### config.mk
export PLATFORM = asap7
export DESIGN_NAME = player_debounce
export DESIGN_NICKNAME = d
export VERILOG_FILES = /design/src/rtl/player_debounce.sv
export SDC_FILE = /design/constraint.sdc
export NUM_CORES = 1
export LEC_CHECK = 0
export BUFFER_PORTS_ARGS = -buffer_cell BUFx3_ASAP7_75t_R
export CORE_ASPECT_RATIO = 1.5
export CORE_MARGIN = 1.5
export CORE_UTILIZATION = 30
export CORNER = WC
export DETAILED_ROUTE_END_ITERATION = 10
export PLACE_DENSITY = 0.58
export SLEW_MARGIN = 30
export SYNTH_ARGS = -nofsm -noshare
export SYNTH_HDL_FRONTEND = slang
export SYNTH_SLANG_ARGS = --single-unit
### constraint.sdc
# times in ps, capacitances in fF
create_clock -name clk -period 530 [get_ports clk]
set_input_delay 26.5 -clock clk [delete_from_list [all_inputs] [get_ports clk]]
set_output_delay 26.5 -clock clk [all_outputs]
set_load 2 [all_outputs]
### src/rtl/player_debounce.sv
// Player button conditioner: two-flop synchroniser plus per-channel debounce.
// Drives clean levels to the judge and a one-cycle pulse on each accepted press.
module player_debounce #(
  parameter int N_PLAYERS       = 4,
  parameter int DEBOUNCE_CYCLES = 16,
  parameter int CNT_W           = 5
) (
  input  logic                 clk,
  input  logic                 rst,
  input  logic [N_PLAYERS-1:0] btn_raw,
  output logic [N_PLAYERS-1:0] player,
  output logic [N_PLAYERS-1:0] press_pulse,
  output logic                 any_pressed
);

  localparam logic [CNT_W-1:0] CNT_TC = CNT_W'(DEBOUNCE_CYCLES - 1);

  logic [N_PLAYERS-1:0] s1;
  logic [N_PLAYERS-1:0] s2;
  logic [CNT_W-1:0]     cnt [N_PLAYERS];

  always_ff @(posedge clk or posedge rst) begin
    if (rst) begin
      s1 <= '0;
      s2 <= '0;
    end else begin
      s1 <= btn_raw;
      s2 <= s1;
    end
  end

  // A channel flips only after s2 has disagreed with player for DEBOUNCE_CYCLES edges in a row.
  always_ff @(posedge clk or posedge rst) begin
    if (rst) begin
      player      <= '0;
      press_pulse <= '0;
      for (int i = 0; i < N_PLAYERS; i++) cnt[i] <= '0;
    end else begin
      for (int i = 0; i < N_PLAYERS; i++) begin
        press_pulse[i] <= 1'b0;
        if (s2[i] == player[i]) begin
          cnt[i] <= '0;
        end else if (cnt[i] == CNT_TC) begin
          player[i]      <= s2[i];
          press_pulse[i] <= s2[i];
          cnt[i]         <= '0;
        end else begin
          cnt[i] <= cnt[i] + CNT_W'(1);
        end
      end
    end
  end

  assign any_pressed = |player;

endmodule
# Word-level counts from Yosys, hierarchy flattened
# Index checks and enable logic that the tools add are counted.
[word_totals]
output_inout_bits = 9
ff_bits = 36
mem_count = 0
mem_bits_rw = 0
romBits = 0
word_cells = 48
latchBits = 0
[op_classes]
bitwise = 4
n_reduce_logical = 5
div_mod_pow = 0
add_sub_neg = 4
n_mux = 16
multipliers = 0
eq_ne = 8
order_cmp = 0
shifts = 0
[ops]
columns = ["cell", "n"]
rows = [
  ["5-bit two-way mux", 8],
  ["5-bit by 1-bit adder with 5-bit output (second input constant)", 4],
  ["5-bit by 4-bit == test with 1-bit output (second input constant)", 4],
  ["1-bit two-way mux", 8],
  ["2-bit AND reduction", 4],
  ["1-bit == test", 4],
  ["1-bit NOT", 4],
  ["4-bit OR reduction", 1],
]

# Depth between registers and ports, before layout
# Gate-level depths: netlist of the first run.
[depth]
ltp_word = 3
mapped_depth = 3
mapped_depth_nobuf = 3

# Least setup slack after synthesis of the first run
# No wires, ideal clock.
[synth_timing]
path_type = "register -> register"
start = "reg cnt[10] (netlist name)"
end = "reg player[1]"
synth_period_minus_slack_ps = 291.9
path_stages_with_launch = 4
slack_ps = 238.1
required_time_ps = 492.4
setup_ps = 37.6
n_path_buf = 0
t_arrival_ps = 254.3
path_cell_list = "DFFASRHQNx1 -> OR4x1 -> OA21x2 -> AOI21x1"
[synth_via]
elab_chain_cells = 2
[synth_lines]
columns = ["element", "line", "text"]
rows = [
  ["start: declaration", "20", "logic [CNT_W-1:0] cnt [N_PLAYERS];"],
  ["start signal: indexed assignment", "48", "cnt[i] <= cnt[i] + CNT_W'(1);"],
  ["5-bit by 4-bit == test with 1-bit output", "43", "end else if (cnt[i] == CNT_TC) begin"],
  ["2-bit AND reduction (no source line)", "-", ""],
  ["end signal: indexed assignment", "44", "player[i] <= s2[i];"],
  ["end: declaration", "11", "output logic [N_PLAYERS-1:0] player,"],
]
# No other way between the ends.
# A chain may end at the register's enable or synchronous reset.

# Final worst setup path of the first run
[layout_timing]
start = "reg player[2]"
end = "out any_pressed"
[layout_via]
elab_chain_cells = 1
[layout_lines]
columns = ["element", "line", "text"]
rows = [
  ["4-bit OR reduction", "54", "assign any_pressed = |player;"],
  ["end: declaration", "13", "output logic any_pressed"],
]
# No other way between the ends.

==> results_dict.tcl, run 1 <==
set metrics [dict create \
    rrSetupSlack_ps 222 \
    drt-initial-drc-count 29 \
    synth_top_area_cell "DFFASRHQNx1" \
    drive_above_1_share 0.3212 \
    initial_core_util 0.3080 \
    cts_root_buf "BUFx2" \
    setup_viol 0 \
    worst_slew_pin_slew_ps 85.40 \
    wl_m4_um 23 \
    max-vdd-ir-drop_mv 0.9486 \
    track_usage 0.03100 \
    crit_path_end_kind "output port" \
    grt_max_degree 14 \
    cts-resized-gates 0 \
    cts_made_buffers 5 \
    rsz0062_at_grt "no" \
    fmax_ghz 3.113 \
    timing.rr.start "cnt[10]" \
    viasPerCell 4.573 \
    synth_cell_type_count 15 \
    cap_violations 0 \
    syn_inst 120 \
    coreArea_um2 67.97 \
    min_period_over_period 0.6061 \
    final_cell_mix "36 x DFFASRHQNx1, 36 x TIEHIx1, 20 x INVx1, 19 x BUFx2, 14 x BUFx3" \
    cts_setup_buffers 0 \
    place_hpwl_um 213.9 \
    core.rowCount 37 \
    insertion_delay_ps 79 \
    r2r_cells 3 \
    ant_nets 0 \
    p_leak_nw 260.8 \
    dieArea_um2 130.0 \
    fin_worst_skew_ps 8.667 \
    clk_pin_slew_ps 55 \
    diodes 0 \
    wire_per_inst_um 1.086 \
    worstPathArrival_ps 295 \
    hold_path_class "in -> async" \
    finalHoldViolations 0 \
    overflow 0 \
    cp.required_ps 503 \
    gp_congestion 0.5023 \
    drt_wl_total_um 290 \
    slew_viol_final 0 \
    fin_hold_ws_ps 6.546 \
    grt_pass1_wl_um 518 \
    powerDensity_mw_per_mm2 3519 \
    h-tree-depth 2 \
    ys_ff_latch 36 \
    syn2layout_area_growth_pct 33.98 \
    m3RoutedLength_um 151 \
    nets 198 \
    avgSynthCellArea_um2 0.1745 \
    die_h_um 13.23 \
    synth-seq-area-share 0.6518 \
    fin_tns_setup_ps 0 \
    synthArstFlopShare 1.000 \
    die_x_um 9.821 \
    slew-limit-headroom 0.7331 \
    crit_type "reg -> out" \
    min_period_ps 321.2 \
    status "completed" \
    synth_top_area_share 0.6518 \
    first_pass_iters 3 \
    numClockSinks 36 \
    postCtsHoldBufs 14 \
    grt_pass1_vias 1210 \
    yosysWarnings 1 \
    via_count 1221 \
    start_kind "flop" \
    reg2reg_to "player[1]" \
    io_buffer_count 14 \
    ios 15 \
    synth_area_um2 20.94 \
    synth.area.top_cells "DFFASRHQNx1 65%, XOR2x2 6.1%, AND3x1 5.0%, INVx1 4.4%, AND2x2 3.3%" \
    ys.flop_type "DFFASRHQNx1" \
    drcViolationCount 0 \
    worstPathMaxFanout 4 \
    cts_tree "done" \
    wirelength_m2_um 106 \
    cts.path.max_buffers 2 \
]
## stage by stage
stage          setup WS (ps)  utilization  total power, mW  instances  cell area, um2
3_5_place_dp           227.9       0.3848          0.05662        245           26.16
5_1_grt                188.3       0.4127           0.1027        267           28.05
4_1_cts                201.2       0.4127          0.09964        267           28.05
3_3_place_gp           232.0       0.3805          0.05604        243           25.86
2_1_floorplan          238.1            -          0.05451        155           22.47
6_report               208.8       0.4127          0.09870        267           28.05
## registers in the layout (all words and copies together) (netlist names)
register / cells
press_pulse: 4
player: 4
s1: 4
s2: 4
cnt: 20
## cell families after synthesis
logic type	count (synthesis)	share of synthesized area
compound gates	9	0.04735
buf+inv	21	0.04387
simple gates	45	0.1936
flops	36	0.6518
xor+xnor	8	0.06128
other cells	1	0.002089
## synth_stat cells, types with 3 or more instances
| library cell | count |
|---|---|
| XOR2x2 | 8 |
| NAND2x1 | 4 |
| NOR2x1 | 5 |
| AND2x2 | 8 |
| AND3x1 | 12 |
| OR4x1 | 4 |
| INVx1 | 21 |
| OR3x1 | 8 |
| OA21x2 | 4 |
| OAI21x1 | 4 |
| AND3x2 | 3 |
| DFFASRHQNx1 | 36 |
## worst max path at each step
stage,cells past startpoint,endpoint,slack [ps],startpoint
after global placement,3,player[1],232,cnt[10]
after global routing,3,any_pressed,188,player[2]
after floorplan,3,player[1],238,cnt[10]
after CTS,3,any_pressed,201,player[2]
final,3,any_pressed,209,player[2]
after detailed placement,3,player[1],228,cnt[10]
## critical path: stages (launching register included)
cell	delay (ps)
DFFASRHQNx1	116
AND4x1	55
INVx1	14
BUFx3	29
## routing by layer
layer,GRT usage,part of all wire,up-vias
M3,0.06247,0.52,36
M1,-,-,487
M6,0,0,0
M5,0.01375,0.028,0
M2,0.05817,0.37,689
M4,0.01785,0.079,9
M7,0,0,-
## cell type report
| type | count | area, um2 |
|---|---|---|
| repair buffers | 30 | 2.537 |
| flip-flops and latches | 36 | 13.65 |
| clock inverters | 1 | 0.1021 |
| inverters | 21 | 0.9331 |
| well taps | 74 | 2.158 |
| tie cells | 36 | 1.575 |
| clock buffers | 7 | 0.7727 |
| fillers | 338 | 39.92 |
| multi-input cells | 62 | 6.328 |
## power breakdown
part	switching, mW	internal [mW]	total [mW]
registers	0.00262	0.0430	0.0457
clock network	0.0211	0.0209	0.0421
logic	0.00493	0.00584	0.0109
total	0.0287	0.0698	0.0987
Power figures use the tool's default switching activity.
==> run 2, diff against run 1 <==
- PLACE_DENSITY: 0.58 -> 0.6
- clock period: 530 -> 280 ps (I/O delays scaled with it)
==> results_dict.tcl, run 2 (synthesis results as in run 1) <==
set metrics [dict create \
    cts_root_buf "BUFx2" \
    first_pass_iters 2 \
    min_period_over_period 1.114 \
    io_buffer_count 14 \
    cp_common_cell "BUFx3" \
    cts_made_buffers 5 \
    crit_chain "BUFx3, AND4x1, INVx1, BUFx3" \
    rsz0062_at_grt "yes" \
    worstPathMaxFanout 2 \
    die_h_um 13.23 \
    insertion_delay_ps 76 \
    nets 226 \
    slew-limit-headroom 0.5045 \
    place_hpwl_um 224.9 \
    setup_viol 5 \
    worstPathArrival_ps 298 \
    coreArea_um2 67.97 \
    drt-initial-drc-count 1 \
    hold_path_class "in -> reg" \
    via_count 1325 \
    m3RoutedLength_um 164 \
    slowest_delay_ps 98 \
    cp.required_ps 266 \
    ant_nets 0 \
    clk_pin_slew_ps 45 \
    ios 15 \
    gp_congestion 0.4964 \
    core.rowCount 37 \
    numClockSinks 36 \
    drcViolationCount 0 \
    worst_slew_pin_slew_ps 158.6 \
    final_util 0.4432 \
    wl_m4_um 20 \
    cts_tree "done" \
    cts.path.max_buffers 2 \
    failed_checks "setup timing" \
    placed_area_um2 27.26 \
    diodes 0 \
    crit_family "flip-flops" \
    slew_viol_final 0 \
    grt_pass1_wl_um 526 \
    layout_commonest_cell "BUFx2" \
    viasPerCell 4.507 \
    cap_violations 0 \
    dp_slack_ps 11.35 \
    syn2layout_area_growth_pct 43.87 \
    wirelength_m2_um 116 \
    start_kind "flop" \
    track_usage 0.03126 \
    grt_pass1_vias 1276 \
    fmax_ghz 3.206 \
    wire_per_inst_um 1.054 \
    powerDensity_mw_per_mm2 5783 \
    max-vdd-ir-drop_mv 1.476 \
    dieArea_um2 130.0 \
    p_leak_nw 314.0 \
    drt_wl_total_um 310 \
    grt_max_degree 37 \
    critPathSlowestCell "DFFASRHQNx1" \
    fin_worst_skew_ps 8.286 \
    overflow 0 \
    drive_above_1_share 0.4182 \
    initial_core_util 0.3080 \
    final_cell_mix "45 x BUFx2, 36 x DFFASRHQNx1, 36 x TIEHIx1, 17 x INVx1, 15 x BUFx3" \
    crit_path_end_kind "output port" \
    h-tree-depth 2 \
    crit_type "reg -> out" \
    finalHoldViolations 0 \
    regMostFlops "cnt" \
    status "finished, violations left" \
    largest_register_ffs 20 \
    cp.buffers_inverters 3 \
    min_period_ps 311.9 \
    timing.final.ws_setup_ps -31.94 \
    die_x_um 9.821 \
    final_area_um2 30.12 \
]
[run 2: worst reg2reg max path, delay by kind of cell (launching register included)]
kind	cells	stage delay, ps
DFF	1	116
xor gates and xnor gates	1	59
buffers and inverters	1	44
and+or+nand+nor	1	44
[run 2: through the flow]
| stage | TNS, ps | std cells | power [mW] | hold slack, ps |
|---|---|---|---|---|
| finish | -70.35 | 294 | 0.1742 | 10.57 |
| global route | -144.3 | 294 | 0.1818 | 2.366 |
| CTS | -50.67 | 287 | 0.1755 | 2.463 |
| detailed placement | 0 | 262 | 0.1093 | 18.73 |
| global placement | 0 | 262 | 0.1092 | 18.63 |
| floorplan | -18.12 | 155 | 0.1030 | -4.857 |
[run 2: timing repair]
action                     CTS  global route
setup endpoints to repair    4             9
hold buffers                14             2
resized for setup            5             7
setup buffers                5             5
hold endpoints to repair    40             2
pin swaps                    0             1
[run 2: area by class of cell]
type / count / area [um2]
inverter: 21 / 1.035
multi-input combinational: 62 / 6.328
tie: 36 / 1.575
sequential: 36 / 13.65
clock buffer: 7 / 0.6415
timing repair buffer: 58 / 4.739
tap: 74 / 2.158
fill: 368 / 37.85
[run 2: routing by layer]
metal,track usage,vias up,part of all wire
M7,0,-,0
M6,0,0,0
M5,0.01313,0,0.026
M4,0.01692,10,0.065
M3,0.06548,38,0.53
M2,0.05725,735,0.37
M1,-,542,-
[run 2: path summary, 6_finish.rpt]
check | depth (start not counted) | from | slack [ps] | to
worst max-delay path | 4 | player[2] | -32 | any_pressed
worst min-delay path | 4 | btn_raw[2] | 11 | s1[2]
worst max register to register | 3 | player[1] | -3 | cnt[13]
worst min register to register | 1 | s1[0] | 67 | s2[0]
max in group asynchronous | 4 | rst | 212 | s2[0]
min in group asynchronous | 4 | rst | 15 | s1[1]
[run 2: power breakdown]
| part | total [mW] | leakage, nW | internal, mW | switching, mW |
|---|---|---|---|---|
| sequential | 0.0848 | 73.6 | 0.0815 | 0.00327 |
| clock | 0.0644 | 9.90 | 0.0286 | 0.0357 |
| combinational | 0.0250 | 230 | 0.0130 | 0.0117 |
==> run 3, diff against run 2 <==
- CORE_MARGIN: 1.5 -> 2
- CORE_UTILIZATION: 30 -> 35
- MAX_ROUTING_LAYER: default -> M5
- PLACE_DENSITY: 0.6 -> 0.66
==> results_dict.tcl, run 3 (synthesis results as in run 1) <==
set metrics [dict create \
    status "finished, violations left" \
    failed_checks "setup timing" \
    p_total_mw 0.1832 \
    crit_type "reg -> out" \
    initial_core_util 0.3673 \
    coreArea_um2 57.01 \
    p_seq_frac 0.461 \
    layout_commonest_cell "BUFx2" \
    reg2reg_to "cnt[9]" \
    hold_path_class "in -> reg" \
    core.rowCount 34 \
    ant_nets 0 \
    drcViolationCount 0 \
    rsz0062_at_grt "yes" \
    regMostFlops "cnt" \
    p_comb_frac 0.143 \
    setup_viol 6 \
    whs_path_depth 4 \
    min_period_over_period 1.094 \
    die_h_um 13.47 \
    diodes 0 \
    p_int_mw 0.1294 \
    powerDensity_mw_per_mm2 6065 \
    nets 228 \
    cts_tree "done" \
    grt_pass1_wl_um 558 \
    grt_max_degree 37 \
    syn2layout_area_growth_pct 44.29 \
    numClockSinks 36 \
    slew_viol_final 0 \
    insertion_delay_ps 78 \
    ios 15 \
    wire_per_inst_um 1.117 \
    cts_root_buf "BUFx2" \
    r2r_cells 4 \
    cp.required_ps 266 \
    crit_path_end_kind "output port" \
    dieArea_um2 139.0 \
    p_switching_mw 0.05356 \
    whs_endpoint "s1[0]" \
    grt_pass1_vias 1364 \
    fin_worst_skew_ps 8.016 \
    die_x_um 10.32 \
    max-vdd-ir-drop_mv 1.599 \
    first_pass_iters 2 \
    cts_made_buffers 5 \
    gp_congestion 0.5097 \
    place_hpwl_um 228.9 \
    start_kind "flop" \
    timing.rr.start "player[2]" \
    track_usage 0.03958 \
    timing.final.ws_setup_ps -26.27 \
    slew-limit-headroom 0.5030 \
    placed_area_um2 27.24 \
    cap_violations 0 \
    via_count 1351 \
    cts.path.max_buffers 2 \
    clk_pin_slew_ps 48 \
    h-tree-depth 2 \
    worstPathArrival_ps 292 \
    finalHoldViolations 0 \
    min_period_ps 306.3 \
    p_leak_nw 313.8 \
    min_from "btn_raw[0]" \
    drive_above_1_share 0.4215 \
    swShare 0.2923 \
    overflow 0 \
    fillCellCount 311 \
    viasPerCell 4.643 \
    largest_register_ffs 20 \
    worstPathMaxFanout 2 \
    drt-initial-drc-count 39 \
    p_clk_frac 0.396 \
    finalNonFillerCells 291 \
    drt_wl_total_um 325 \
    dp.cells 258 \
    final_area_um2 30.21 \
    fmax_ghz 3.265 \
    final_cell_mix "45 x BUFx2, 36 x DFFASRHQNx1, 36 x TIEHIx1, 18 x INVx1, 16 x BUFx3" \
    rrSetupSlack_ps -13 \
    worst_slew_pin_slew_ps 159.1 \
    io_buffer_count 14 \
]
==> run 3: cell count changes in the layout (fill, tap and decap cells not counted), sizes merged <==
cell / previous run / this run
INV: 21 / 22
BUF: 65 / 67
==> run 3: worst max-delay path by stage <==
stage,from,end,cells past startpoint
floorplan,cnt[10],player[1],3
global placement,cnt[15],cnt[18],4
detailed placement,cnt[15],cnt[18],4
CTS,player[2],any_pressed,4
global route,player[2],any_pressed,4
finish,player[2],any_pressed,4
==> run 3: repair_timing <==
item / CTS / global route
setup endpoints to repair: 5 / 16
resized for setup: 2 / 13
pin swaps: 0 / 3
hold endpoints to repair: 40 / 3
gates cloned: 0 / 0
setup buffers: 4 / 5
hold buffers: 14 / 3
==> run 3: routing by layer <==
layer	vias up	wire length [um]	part of all wire	GRT usage
M7	-	0	0	-
M6	0	0	0	-
M5	0	10	0.031	0.01424
M4	10	27	0.083	0.01446
M3	36	162	0.50	0.05988
M2	758	125	0.38	0.06019
M1	547	-	-	-
==> run 3: final cells by class <==
cell class / count / area, um2 / share of cell area
multi-input cells: 62 / 6.328 / 0.2095
tie cells: 36 / 1.575 / 0.05212
flip-flops and latches: 36 / 13.65 / 0.4517
well taps: 68 / 1.983 / 0.06564
repair buffers: 60 / 4.870 / 0.1612
clock inverters: 1 / 0.07290 / 0.002413
clock buffers: 7 / 0.7144 / 0.02365
inverters: 21 / 1.021 / 0.03378
==> run 3: power groups by stage <==
stage | clock (mW) | sequential, mW | combinational [mW]
finish | 0.0725 | 0.0845 | 0.0262
global route | 0.0779 | 0.0849 | 0.0279
CTS | 0.0743 | 0.0846 | 0.0255
detailed placement | 0 | 0.0871 | 0.0228
global placement | 0 | 0.0869 | 0.0226
floorplan | 0 | 0.0884 | 0.0146
==> run 3: worst max-delay path, stage by stage, from the launching register on <==
cell and delay [ps]:
DFFASRHQNx1 96, BUFx3 34, AND4x1 43, INVx1 14
BUFx3 29
==> run 3: through the flow <==
stage          setup TNS [ps]  hold slack [ps]  utilization  setup slack, ps
3_5_place_dp                0            18.74       0.4777            2.251
6_report               -80.94            5.793       0.5299           -26.27
5_1_grt                -227.8            1.760       0.5299           -43.13
3_3_place_gp                0            18.69       0.4775            6.500
2_1_floorplan          -18.12           -4.857            -           -11.65
4_1_cts                -39.00            1.886       0.5138           -30.70
